===== config.mk =====
export PLATFORM = asap7
export DESIGN_NAME = dmem_arbiter
export DESIGN_NICKNAME = d
export VERILOG_FILES = /design/src/rtl/dmem_pkg.sv /design/src/rtl/rr_arb2.sv /design/src/rtl/dmem_arbiter.sv
export SDC_FILE = /design/constraint.sdc
export NUM_CORES = 1
export LEC_CHECK = 0
export BUFFER_PORTS_ARGS = -buffer_cell BUFx2_ASAP7_75t_R
export CAP_MARGIN = 25
export CORE_MARGIN = 3
export CORE_UTILIZATION = 54
export CORNER = TC
export CTS_CLUSTER_DIAMETER = 25
export DETAILED_ROUTE_END_ITERATION = 8
export PLACE_DENSITY = 0.88
export RECOVER_POWER = 100
export SLEW_MARGIN = 20
export SYNTH_ARGS = -nofsm -noshare
export SYNTH_HDL_FRONTEND = slang
export SYNTH_SLANG_ARGS = --single-unit

===== constraint.sdc =====
# times in ps, capacitances in fF
create_clock -name clk -period 460 [get_ports clk]
set_input_delay 138 -clock clk [delete_from_list [all_inputs] [get_ports clk]]
set_output_delay 138 -clock clk [all_outputs]
set_load 5 [all_outputs]

===== src/rtl/dmem_pkg.sv =====
// Shared types and constants for the data-memory arbiter: FSM state encoding,
// requester ids and the default memory depth.
package dmem_pkg;

    typedef enum logic [1:0] {
        IDLE   = 2'd0,
        ACCESS = 2'd1,
        RESP   = 2'd2
    } state_e;

    localparam logic PORT_CORE = 1'b0;
    localparam logic PORT_DMA  = 1'b1;

    localparam int DMEM_DEPTH = 256;

endpackage


===== src/rtl/rr_arb2.sv =====
// Two-way round-robin grant logic. Purely combinational; the parent owns the
// last_grant history bit and decides when arbitration is enabled.
module rr_arb2
    import dmem_pkg::*;
(
    input  logic [1:0] valid,
    input  logic       last_grant,
    input  logic       en,
    output logic [1:0] grant
);

    always_comb begin
        grant = 2'b00;
        if (en) begin
            // On contention the port that did not win last time goes first.
            if (valid == 2'b11) begin
                grant = (last_grant == PORT_DMA) ? 2'b01 : 2'b10;
            end else begin
                grant = valid;
            end
        end
    end

endmodule


===== src/rtl/dmem_arbiter.sv =====
// Shares one single-port data memory between the core LSU (port 0) and the
// DMA/debug master (port 1), one transaction in flight at a time.
// Optional address bounds check enabled by defining DMEM_ARB_BOUNDS_CHECK_EN.
module dmem_arbiter
    import dmem_pkg::*;
#(
    parameter int ADDR_W = 32,
    parameter int DATA_W = 32,
    parameter int DEPTH  = DMEM_DEPTH
) (
    input  logic              clk,
    input  logic              rst,

    input  logic              req0_valid,
    output logic              req0_ready,
    input  logic              req0_wr,
    input  logic [ADDR_W-1:0] req0_addr,
    input  logic [DATA_W-1:0] req0_wdata,
    output logic              rsp0_valid,
    output logic [DATA_W-1:0] rsp0_rdata,
    output logic              rsp0_err,

    input  logic              req1_valid,
    output logic              req1_ready,
    input  logic              req1_wr,
    input  logic [ADDR_W-1:0] req1_addr,
    input  logic [DATA_W-1:0] req1_wdata,
    output logic              rsp1_valid,
    output logic [DATA_W-1:0] rsp1_rdata,
    output logic              rsp1_err,

    output logic [ADDR_W-1:0] mem_addr,
    output logic [DATA_W-1:0] mem_wdata,
    output logic              mem_wr,
    input  logic [DATA_W-1:0] mem_rdata
);

`ifdef DMEM_ARB_BOUNDS_CHECK_EN
    localparam bit BOUNDS_EN = 1'b1;
`else
    localparam bit BOUNDS_EN = 1'b0;
`endif

    state_e              state_q, state_d;
    logic                last_grant_q, last_grant_d;
    logic                owner_q, owner_d;
    logic                cmd_wr_q, cmd_wr_d;
    logic [ADDR_W-1:0]   cmd_addr_q, cmd_addr_d;
    logic [DATA_W-1:0]   cmd_wdata_q, cmd_wdata_d;
    logic [DATA_W-1:0]   rdata0_q, rdata0_d;
    logic [DATA_W-1:0]   rdata1_q, rdata1_d;
    logic [1:0]          grant;
    logic                arb_en;
    logic                cmd_oob;
`ifdef DMEM_ARB_BOUNDS_CHECK_EN
    logic                err_q, err_d;
`endif

    assign arb_en  = (state_q == IDLE);
    assign cmd_oob = BOUNDS_EN && (cmd_addr_q >= ADDR_W'(DEPTH));

    rr_arb2 u_arb (
        .valid      ({req1_valid, req0_valid}),
        .last_grant (last_grant_q),
        .en         (arb_en),
        .grant      (grant)
    );

    always_ff @(posedge clk or negedge rst) begin
        if (!rst) begin
            state_q <= IDLE;
        end else begin
            state_q <= state_d;
        end
    end

    always_comb begin
        state_d = state_q;
        unique case (state_q)
            IDLE:    if (|grant) state_d = ACCESS;
            ACCESS:  state_d = RESP;
            RESP:    state_d = IDLE;
            default: state_d = IDLE;
        endcase
    end

    always_comb begin
        last_grant_d = last_grant_q;
        owner_d      = owner_q;
        cmd_wr_d     = cmd_wr_q;
        cmd_addr_d   = cmd_addr_q;
        cmd_wdata_d  = cmd_wdata_q;
        rdata0_d     = rdata0_q;
        rdata1_d     = rdata1_q;
`ifdef DMEM_ARB_BOUNDS_CHECK_EN
        err_d        = err_q;
`endif
        if (|grant) begin
            last_grant_d = grant[1];
            owner_d      = grant[1];
            cmd_wr_d     = grant[1] ? req1_wr    : req0_wr;
            cmd_addr_d   = grant[1] ? req1_addr  : req0_addr;
            cmd_wdata_d  = grant[1] ? req1_wdata : req0_wdata;
        end
        // Memory read data is sampled at the end of ACCESS; for a write this
        // is the word as it was before the write lands.
        if (state_q == ACCESS) begin
            if (owner_q == PORT_DMA) begin
                rdata1_d = cmd_oob ? '0 : mem_rdata;
            end else begin
                rdata0_d = cmd_oob ? '0 : mem_rdata;
            end
`ifdef DMEM_ARB_BOUNDS_CHECK_EN
            err_d = cmd_oob;
`endif
        end
    end

    always_ff @(posedge clk or negedge rst) begin
        if (!rst) begin
            last_grant_q <= PORT_DMA;
            owner_q      <= PORT_CORE;
            cmd_wr_q     <= 1'b0;
            cmd_addr_q   <= '0;
            cmd_wdata_q  <= '0;
            rdata0_q     <= '0;
            rdata1_q     <= '0;
`ifdef DMEM_ARB_BOUNDS_CHECK_EN
            err_q        <= 1'b0;
`endif
        end else begin
            last_grant_q <= last_grant_d;
            owner_q      <= owner_d;
            cmd_wr_q     <= cmd_wr_d;
            cmd_addr_q   <= cmd_addr_d;
            cmd_wdata_q  <= cmd_wdata_d;
            rdata0_q     <= rdata0_d;
            rdata1_q     <= rdata1_d;
`ifdef DMEM_ARB_BOUNDS_CHECK_EN
            err_q        <= err_d;
`endif
        end
    end

    // Memory address/data come straight from the latched command so they never
    // follow the request inputs; write enable is only live during ACCESS.
    always_comb begin
        req0_ready = grant[0];
        req1_ready = grant[1];
        rsp0_valid = (state_q == RESP) && (owner_q == PORT_CORE);
        rsp1_valid = (state_q == RESP) && (owner_q == PORT_DMA);
        rsp0_rdata = rdata0_q;
        rsp1_rdata = rdata1_q;
`ifdef DMEM_ARB_BOUNDS_CHECK_EN
        rsp0_err   = rsp0_valid && err_q;
        rsp1_err   = rsp1_valid && err_q;
`else
        rsp0_err   = 1'b0;
        rsp1_err   = 1'b0;
`endif
        mem_addr   = cmd_addr_q;
        mem_wdata  = cmd_wdata_q;
        mem_wr     = (state_q == ACCESS) && cmd_wr_q && !cmd_oob;
    end

endmodule


**Word level (Yosys, flattened, before mapping)**

Index checks and enable logic that the tools add are counted.
W data, S select, Z words.

- Bitwise gates (word level): 1
- Mux-type cells: 8
- Reduce and logical (&&, ||, !) cells: 7
- Equality and inequality tests: 4

Operators by type and width:

| operator | number |
|---|---|
| $mux W32 | 2 |
| $mux W2 | 4 |
| $eq A2 B2 Y1 const B | 2 |
| $pmux W2 S2 | 1 |
| $reduce_and A2 Y1 | 2 |
| $logic_and A1 B1 Y1 | 3 |
| $eq A2 B1 Y1 const B | 1 |
| $logic_not A2 Y1 | 1 |
| $ne A2 B1 Y1 const B | 1 |
| $reduce_or A2 Y1 | 1 |
| $mux W1 | 1 |
| $not A1 Y1 | 1 |

- Word-level logic and storage cells: 28
- Register bits: 133
- Output and inout port bits: 135
- Input bits: 166

**Longest topological paths before layout**

Gate-level depths: netlist (run 1).

- Depth in word-level cells: 6
- Depth in mapped cells: 7
- Mapped depth without buffers: 5

**Hierarchy**

A second synthesis (run 1) with hierarchy kept.

- Cell total of the unflattened synthesis: 730
- Area, all modules: 99.713 um^2

Modules (own cells, without submodules):

| module | sequential area each (um^2) | instances | cells each | area an instance (um^2) |
|---|---|---|---|---|
| dmem_arbiter | 50.418 | 1 | 726 | 99.363 |
| rr_arb2 | 0.000 | 1 | 4 | 0.350 |

**Worst setup path before layout (run 1)**

No wires, ideal clock.

- Path kind: input port to output port
- Start point: input port req1_valid
- End point: output port req1_ready
- Cell stages on the path: 4
- Path slack: 91.3 ps
- Data required time: 322.0 ps
- Arrival time: 230.7 ps
- Path through: NAND3x1 AO21x2 INVx2 BUFx2

- Longest elaborated chain between the ends: 3

RTL lines:

| item | line | source |
|---|---|---|
| start: declaration | dmem_arbiter.sv:23 | `input logic req1_valid,` |
| $eq A2 B2 Y1 | rr_arb2.sv:16 | `if (valid == 2'b11) begin` |
| $mux W2 * | rr_arb2.sv:16 |  |
| $mux W2 * | rr_arb2.sv:14 | `if (en) begin` |
| end: declaration | dmem_arbiter.sv:24 | `output logic req1_ready,` |

Mark *: on every way between the ends. The rest lies on a longest branch, timed or not.

**Final worst setup path (run 1)**

- Start point: register state_q[1]
- End point: output port req0_ready

- Longest elaborated chain between the ends: 2

RTL lines:

| item | line | source |
|---|---|---|
| start: declaration | dmem_arbiter.sv:44 | `state_e state_q, state_d;` |
| start signal: assignment | dmem_arbiter.sv:73 | `state_q <= state_d;` |
| $logic_not A2 Y1 | dmem_arbiter.sv:59 | `assign arb_en = (state_q == IDLE);` |
| $mux W2 | rr_arb2.sv:14 |  |
| end: declaration | dmem_arbiter.sv:15 | `output logic req0_ready,` |

No other way between the ends.

==> results.md, run 1 <==
- Status: finished, final reports clean
- Inst Count DP: 1141
- Std-Cell Rows: 47
- Slew @ Worst Pin: 293 ps
- R2R cell count: 5
- Gates resized, CTS repair: 0
- Worst Path Arrival: 274 ps
- Setup slack, reg-to-reg: 54 ps
- Internal cell power: 1.26 mW
- Via Count: 7818
- Fraction of layout instances using a drive strength above 1: 37.8%
- Cts hold-fix bufs: 0
- Setup Crit Path Kind: reg -> out
- CP peak stage delay: 81 ps
- Vias in the first global route: 7206
- RSZ-0062 raised after global routing: no
- Post-DP HPWL: 2330 um
- Leakage: 82.6 nW
- Synth Register Bits: 133
- CTS buffer count: 17
- Delay-heaviest family, CP: flip-flops
- Switch share: 42.4%
- Reg2reg start: state_q[0]
- Final Hold Violating Endpoints: 0
- Fin nets: 1232
- Crit-path cells: AND2x2 -> OA211x2 -> BUFx2
- Worst skew pair latency: 82 ps
- First-pass GRT wire length: 4260 um
- Hold Crit Endpoint: last_grant_q
- FF-to-FF End: mem_addr[7]
- Post-CTS Setup Inserts: 0
- CP Launch Type: flop
- Max Cap Viol: 0
- Clock-pin slew on the worst setup and hold paths: 15 ps
- Hold crit path type: reg -> reg
- DRT iter0 DRCs: 227
- Min cycle time layout: 412 ps
- Initial Utilization: 55.9%
- Comb pwr share: 53.8%
- Mapped cell area: 92.7 um^2
- Finished Layout Cells: 1172
- Slew margin rel.: 8.39%
- Slowest CP cell: DFFASRHQNx1
- Die area: 365 um^2
- 1st-pass router iterations: 4
- Chip width: 19.1 um
- Max-slew violation count: 0
- Pwr dens: 17700 mW/mm^2
- Final ANT Viol Nets: 0
- Sinks on Clock Net: 133
- Root Driver: BUFx4
- Placer congestion estimate: 0.578
- Port buffer count: 298
- Detailed-route wire length per cell: 2.53 um
- CP required: 322 ps
- Longest Clk Path Bufs: 2
- Routed vias/inst: 6.67
- FMAX: 2.43 GHz
- Crit end category: primary output
- Synth warn: 1
- Buf/Inv on CP: 1
- CTS tree: done
- Clk pwr share: 15.8%
- Antenna Cells: 0
- Flop pwr share: 30.4%
- Die height: 19.1 um
- Final TNS setup: 0 ps
- Worst Skew: 5.22 ps
- Core area: 166 um^2
- H-Tree Depth: 4
- Worst hold start: last_grant_q
- Finish-stage setup viols: 0
- Mapped Cells: 661
- Sequential share of the synthesized area: 54.4%
- Crit path max fanout: 6
- Max VDD drop: 0.00436 V
- IO Pins: 301
- Hold Crit Depth: 1
- Tot GR Track Use: 9.50%
- Tcrit/Tclk final: 89.5%
- Layout area overhead: 33.9%
- DRC: 0
- P_sw: 0.931 mW
- Post-synthesis cell type count: 18
- Largest net degree at the start of global routing: 131
- Syn Area/Cell: 0.140 um^2
- Final wirelength: 2970 um
- GR Overflow Total: 0
## layout by cell type, fill, tap and decap left out, drive strengths merged
cell type,instances
AND2,2
AND3,36
AO21,65
BUF,332
DFFASRHQN,133
INV,142
NAND3,1
NOR2,32
OA211,66
OAI21,3
OR3,131
TIEHI,133
TIELO,2
## through the flow
| step | total power, mW | cell area (um^2) | utilization (%) | hold slack [ps] | setup slack (ps) |
|---|---|---|---|---|---|
| floorplan | 1.60 | 98.5 | - | 55.2 | 91.3 |
| global placement | 1.85 | 119 | 72.0 | 57.1 | 85.2 |
| detailed placement | 1.86 | 119 | 72.0 | 57.3 | 83.8 |
| CTS | 2.21 | 125 | 75.2 | 57.8 | 47.4 |
| global route | 2.27 | 124 | 74.9 | 58.4 | 39.4 |
| finish | 2.20 | 124 | 74.9 | 58.3 | 48.4 |
## cells by family (layout without fill, tap and decap cells)
group,count (synthesis),in the layout,synth area share (%)
AND/OR/NAND/NOR,202,202,19.1
buffers and inverters,190,474,11.6
AO/OA/AOI/OAI,134,134,14.8
flip-flops,133,133,54.4
other,2,135,0.0943
## power groups by stage
stage               Sequential, mW  Clock [mW]  Combinational (mW)
floorplan                    0.663           0               0.934
global placement             0.669           0                1.18
detailed placement           0.673           0                1.19
CTS                          0.667       0.350                1.19
global route                 0.674       0.360                1.24
finish                       0.666       0.347                1.18
## layout make-up
class | instances | area, um^2
Sequential cell | 133 | 50.4
Fill cell | 901 | 41.6
Multi-Input combinational cell | 336 | 31.5
Timing Repair Buffer | 307 | 22.5
Inverter | 136 | 5.95
Tie cell | 135 | 5.90
Clock buffer | 25 | 4.75
Tap cell | 94 | 2.74
Clock inverter | 6 | 0.452
## synthesized netlist by cell type, drive strengths merged
cell type	number	area, um^2
AO21	65	5.70
TIEHI	1	0.0437
AND3	36	3.15
INV	136	5.96
AND2	2	0.175
OR3	131	11.5
NOR2	32	2.80
DFFASRHQN	133	50.4
TIELO	1	0.0437
BUF	54	4.77
OA211	66	7.70
NAND3	1	0.160
OAI21	3	0.350
## metal layers
layer	wire length, um	vias up	share of wire, %	global-route usage (%)
M2	806	4012	27	17.4
M3	1150	764	39	14.8
M4	675	196	23	9.24
M1	-	2844	-	-
M7	0	-	0	0
M6	0	0	0	0
M5	334	2	11	6.56
## worst max path at each step
stage                    start    endpoint  slack (ps)  cells past startpoint
finish              state_q[1]  req0_ready          48                      3
global route        state_q[1]  req0_ready          39                      3
CTS                 state_q[1]  req0_ready          47                      3
detailed placement  req1_valid  req1_ready          84                      5
global placement    req1_valid  req1_ready          85                      5
floorplan           req1_valid  req1_ready          91                      4
## sequential cells by signal, summed over array words and instances, names as in the netlist
signal        count
mem_wdata        32
last_grant_q      1
owner_q           1
rsp0_rdata       32
rsp1_rdata       32
state_q           2
cmd_wr_q          1
mem_addr         32
Note: power is estimated with default switching activity, not from simulation.
==> run 2, diff against run 1 <==
--- a/config.mk
+++ b/config.mk
@@ -5,6 +5,7 @@
 export SDC_FILE = /design/constraint.sdc
 export NUM_CORES = 1
 export LEC_CHECK = 0
+export ABC_CLOCK_PERIOD_IN_PS = 480
 export BUFFER_PORTS_ARGS = -buffer_cell BUFx2_ASAP7_75t_R
 export CAP_MARGIN = 25
 export CORE_MARGIN = 3
==> constraint.sdc (replaced) <==
# times in ps, capacitances in fF
create_clock -name clk -period 480 [get_ports clk]
set_input_delay 144 -clock clk [delete_from_list [all_inputs] [get_ports clk]]
set_output_delay 144 -clock clk [all_outputs]
set_load 5 [all_outputs]
==> run 2 against run 1 <==
Net effect: sequential share of layout area down 0.052 points; combinational power decreased by 4%; final area increased by 0.13%; wire length shrank 0.54%.
==> results.md, run 2 (synthesis results as in run 1) <==
- Status: finished, final reports clean
- Min cycle time layout: 422 ps
- Slew margin rel.: 8.66%
- Via Count: 7841
- Tot GR Track Use: 9.45%
- Most frequent cells in the layout: BUFx2 (309), INVx1 (136), DFFASRHQNx1 (133), TIEHIx1 (133), OR3x1 (131)
- Comb pwr share: 53.9%
- Worst Path Arrival: 278 ps
- Finished Layout Cells: 1173
- RSZ-0062 raised after global routing: no
- Routed vias/inst: 6.68
- Final ANT Viol Nets: 0
- Switch share: 42.1%
- Pwr dens: 16900 mW/mm^2
- Port buffer count: 298
- Core area: 166 um^2
- P_sw: 0.886 mW
- Final wirelength: 2950 um
- CTS buffer count: 17
- Commonest non-fill, non-tap cell in the layout: BUFx2
- Worst skew pair latency: 82 ps
- Gates resized, CTS repair: 0
- Slew @ Worst Pin: 292 ps
- DRT iter0 DRCs: 332
- Setup Crit Path Kind: reg -> out
- Hold crit path type: reg -> reg
- Layout area overhead: 34.1%
- Leakage: 82.8 nW
- Post-DP Area: 119 um^2
- 1st-pass router iterations: 4
- DR top layer: M6
- Wire length on M4: 669 um
- Util after Layout: 75.0%
- Final Hold Violating Endpoints: 0
- Clock-pin slew on the worst setup and hold paths: 15 ps
- Finish-stage setup viols: 0
- Max-slew violation count: 0
- FMAX: 2.37 GHz
- Sinks on Clock Net: 133
- M3 WL: 1130 um
- Die area: 365 um^2
- Worst Skew: 5.68 ps
- Max VDD drop: 0.00468 V
- Placer congestion estimate: 0.583
- CTS tree: done
- Post-DP HPWL: 2340 um
- Post-CTS Setup Inserts: 0
- Fraction of layout instances using a drive strength above 1: 37.8%
- Max Cap Viol: 0
- Inst Count DP: 1143
- CP required: 336 ps
- Final TNS setup: 0 ps
- Std-Cell Rows: 47
- Antenna Cells: 0
- Detailed-route wire length per cell: 2.52 um
- Internal cell power: 1.22 mW
- Fin area: 124 um^2
- Crit end category: primary output
- Largest net degree at the start of global routing: 95
- Crit path max fanout: 6
- Chip width: 19.1 um
- H-Tree Depth: 4
- Root Driver: BUFx4
- DRC: 0
- First-pass GRT wire length: 4240 um
- DRT M2 WL: 805 um
- Die height: 19.1 um
- IO Pins: 301
- CP Launch Type: flop
- Flop pwr share: 30.4%
- Longest Clk Path Bufs: 2
- Fin nets: 1234
- Initial Utilization: 55.9%
- Clk pwr share: 15.7%
- GR Overflow Total: 0
- Cts hold-fix bufs: 0
- Tcrit/Tclk final: 88.0%
- Vias in the first global route: 7259
-- run 2: layout make-up --
cell class | count | area, um^2
Clock buffer | 29 | 5.07
Clock inverter | 1 | 0.0729
Fill cell | 849 | 41.5
Inverter | 136 | 5.95
Multi-Input combinational cell | 336 | 31.5
Sequential cell | 133 | 50.4
Tap cell | 94 | 2.74
Tie cell | 135 | 5.90
Timing Repair Buffer | 309 | 22.7
-- run 2: final timing paths --
kind,to,cells past startpoint,slack [ps],start
worst max-delay path,req0_ready,3,58,state_q[1]
worst min register to register,last_grant_q,1,58,last_grant_q
worst min-delay path,last_grant_q,1,58,last_grant_q
worst max register to register,mem_wdata[14],5,138,state_q[0]
max in group asynchronous,rsp1_rdata[17],2,175,rst
min in group asynchronous,rsp1_rdata[14],1,114,rst
-- run 2: routing by layer --
layer  vias up  global-route usage, %
M1        2847                      -
M2        4026                   16.7
M3         767                   15.0
M4         197                   9.65
M5           4                   6.43
M6           0                      0
M7           -                      0
-- run 2: power groups by stage --
stage	logic, mW	registers (mW)	clock network, mW
floorplan	0.895	0.635	0
CTS	1.14	0.640	0.333
detailed placement	1.14	0.646	0
global placement	1.13	0.642	0
global route	1.18	0.647	0.343
finish	1.13	0.640	0.331
-- run 2: per-stage QoR --
step	hold slack [ps]	total power, mW	setup WS (ps)
4_1_cts	57.4	2.12	57.6
6_report	57.5	2.10	57.7
3_5_place_dp	57.6	1.78	92.9
2_1_floorplan	55.2	1.53	99.3
5_1_grt	60.5	2.17	48.6
3_3_place_gp	57.4	1.77	93.0
-- run 2: critical path: stages, from the launching register on --
cell and delay (ps):
DFFASRHQNx1 84, AND2x2 38, OA211x2 42, BUFx2 31
==> run 3, diff against run 2 <==
--- a/config.mk
+++ b/config.mk
@@ -6,14 +6,14 @@
 export NUM_CORES = 1
 export LEC_CHECK = 0
 export ABC_CLOCK_PERIOD_IN_PS = 480
-export BUFFER_PORTS_ARGS = -buffer_cell BUFx2_ASAP7_75t_R
 export CAP_MARGIN = 25
 export CORE_MARGIN = 3
-export CORE_UTILIZATION = 54
+export CORE_UTILIZATION = 65
 export CORNER = TC
 export CTS_CLUSTER_DIAMETER = 25
 export DETAILED_ROUTE_END_ITERATION = 8
-export PLACE_DENSITY = 0.88
+export DONT_BUFFER_PORTS = 1
+export PLACE_DENSITY = 0.84
 export RECOVER_POWER = 100
 export SLEW_MARGIN = 20
 export SYNTH_ARGS = -nofsm -noshare
==> run 3 against run 2 <==
Net effect: global-route usage up 0.22 points; critical endpoint unchanged; sequential cell count unchanged; wire length down 9.1%; core utilization down 0.94 points; combinational power down 17%.
==> results.md, run 3 (synthesis results as in run 1) <==
- Largest net degree at the start of global routing: 134
- Core area: 138 um^2
- Pwr dens: 18700 mW/mm^2
- Setup Crit Path Kind: reg -> out
- Chip width: 17.9 um
- CTS buffer count: 17
- RSZ-0062 raised after global routing: no
- Finished Layout Cells: 866
- Status: finished, final reports clean
- Worst skew pair latency: 82 ps
- Initial Utilization: 67.2%
- Max Cap Viol: 0
- Crit path max fanout: 6
- Leakage: 61.2 nW
- Crit end category: primary output
- CTS tree: done
- Fillers: 650
- Root Driver: BUFx4
- Cts hold-fix bufs: 0
- Layout area overhead: 10.2%
- Final ANT Viol Nets: 0
- Delay-heaviest family, CP: flip-flops
- Max VDD drop: 0.00737 V
- Buf/Inv on CP: 0
- DRT iter0 DRCs: 336
- Final Hold Violating Endpoints: 0
- Post-CTS Setup Inserts: 0
- CP required: 336 ps
- Slowest CP cell: DFFASRHQNx1
- Fraction of layout instances using a drive strength above 1: 14.1%
- Util after Layout: 74.1%
- FMAX: 2.49 GHz
- 1st-pass router iterations: 5
- GR Overflow Total: 0
- Slew margin rel.: 11.6%
- Longest Clk Path Bufs: 2
- IO Pins: 301
- Port buffer count: 0
- Std-Cell Rows: 43
- Hold crit path type: in -> async
- Min cycle time layout: 402 ps
- Die height: 17.9 um
- Gates resized, CTS repair: 0
- Vias in the first global route: 6053
- CP Launch Type: flop
- Finish-stage setup viols: 0
- Via Count: 6690
- Crit-path cells: AND2x2 -> OA211x2
- Max-slew violation count: 0
- Tcrit/Tclk final: 83.8%
- First-pass GRT wire length: 3780 um
- Worst Skew: 4.45 ps
- Final wirelength: 2680 um
- Inst Count DP: 834
- Sinks on Clock Net: 133
- Tot GR Track Use: 9.67%
- Antenna Cells: 0
- DRC: 0
- Post-DP HPWL: 2110 um
- Most frequent cells in the layout: INVx1 (135), DFFASRHQNx1 (133), TIEHIx1 (133), OR3x1 (131), OA211x2 (66)
- Commonest non-fill, non-tap cell in the layout: INVx1
- H-Tree Depth: 4
- Routed vias/inst: 7.73
- Final TNS setup: 0 ps
- CP peak stage delay: 83 ps
- Clock-pin slew on the worst setup and hold paths: 15 ps
- Slew @ Worst Pin: 283 ps
- Die area: 322 um^2
- Placer congestion estimate: 0.574
- Fin nets: 933
- Worst Path Arrival: 258 ps
- Detailed-route wire length per cell: 3.10 um
-- run 3: layer usage --
| layer | global-route usage, % | routed length (um) | vias to the layer above |
|---|---|---|---|
| M2 | 15.8 | 625 | 3387 |
| M6 | 0 | 0 | 0 |
| M5 | 8.18 | 382 | 0 |
| M1 | - | - | 2247 |
| M7 | 0 | 0 | - |
| M3 | 15.3 | 1030 | 846 |
| M4 | 9.82 | 650 | 210 |
-- run 3: area by class of cell --
| type | count | area [um^2] | share of cell area [%] |
|---|---|---|---|
| Sequential cell | 133 | 50.4 | 49.4 |
| Multi-Input combinational cell | 336 | 31.5 | 30.8 |
| Inverter | 136 | 5.96 | 5.84 |
| Tie cell | 135 | 5.90 | 5.78 |
| Clock buffer | 23 | 4.43 | 4.34 |
| Tap cell | 86 | 2.51 | 2.46 |
| Clock inverter | 9 | 0.773 | 0.756 |
| Timing Repair Buffer | 8 | 0.656 | 0.642 |
-- run 3: where the power goes --
part,switching [mW],internal (mW)
clock,0.134,0.198
sequential,0.0699,0.569
combinational,0.643,0.293
-- run 3: worst paths after layout --
path | start | slack [ps] | to | cells after the start
max in group asynchronous | rst | 291 | last_grant_q | 0
worst max-delay path | state_q[1] | 78 | req0_ready | 2
min in group clk | last_grant_q | 58 | last_grant_q | 1
worst min-delay path | rst | 39 | rsp0_rdata[4] | 0
worst max register to register | state_q[0] | 125 | rsp0_rdata[5] | 5
worst min register to register | last_grant_q | 58 | last_grant_q | 1
-- run 3: stage by stage --
step,area [um^2],power (mW),setup WS (ps),hold WS [ps]
CTS,102,1.91,78.1,38.3
global placement,97.0,1.57,115,57.2
floorplan,98.5,1.53,99.3,55.2
detailed placement,97.0,1.58,111,57.0
finish,102,1.91,77.9,38.7
global route,102,1.97,70.0,33.7
-- run 3: worst reg2reg max path: stages, from the launching register on --
cell and delay, ps:
DFFASRHQNx1 83, INVx1 27, AND3x1 28, BUFx2 125, NOR2x1 55, AO21x1 30
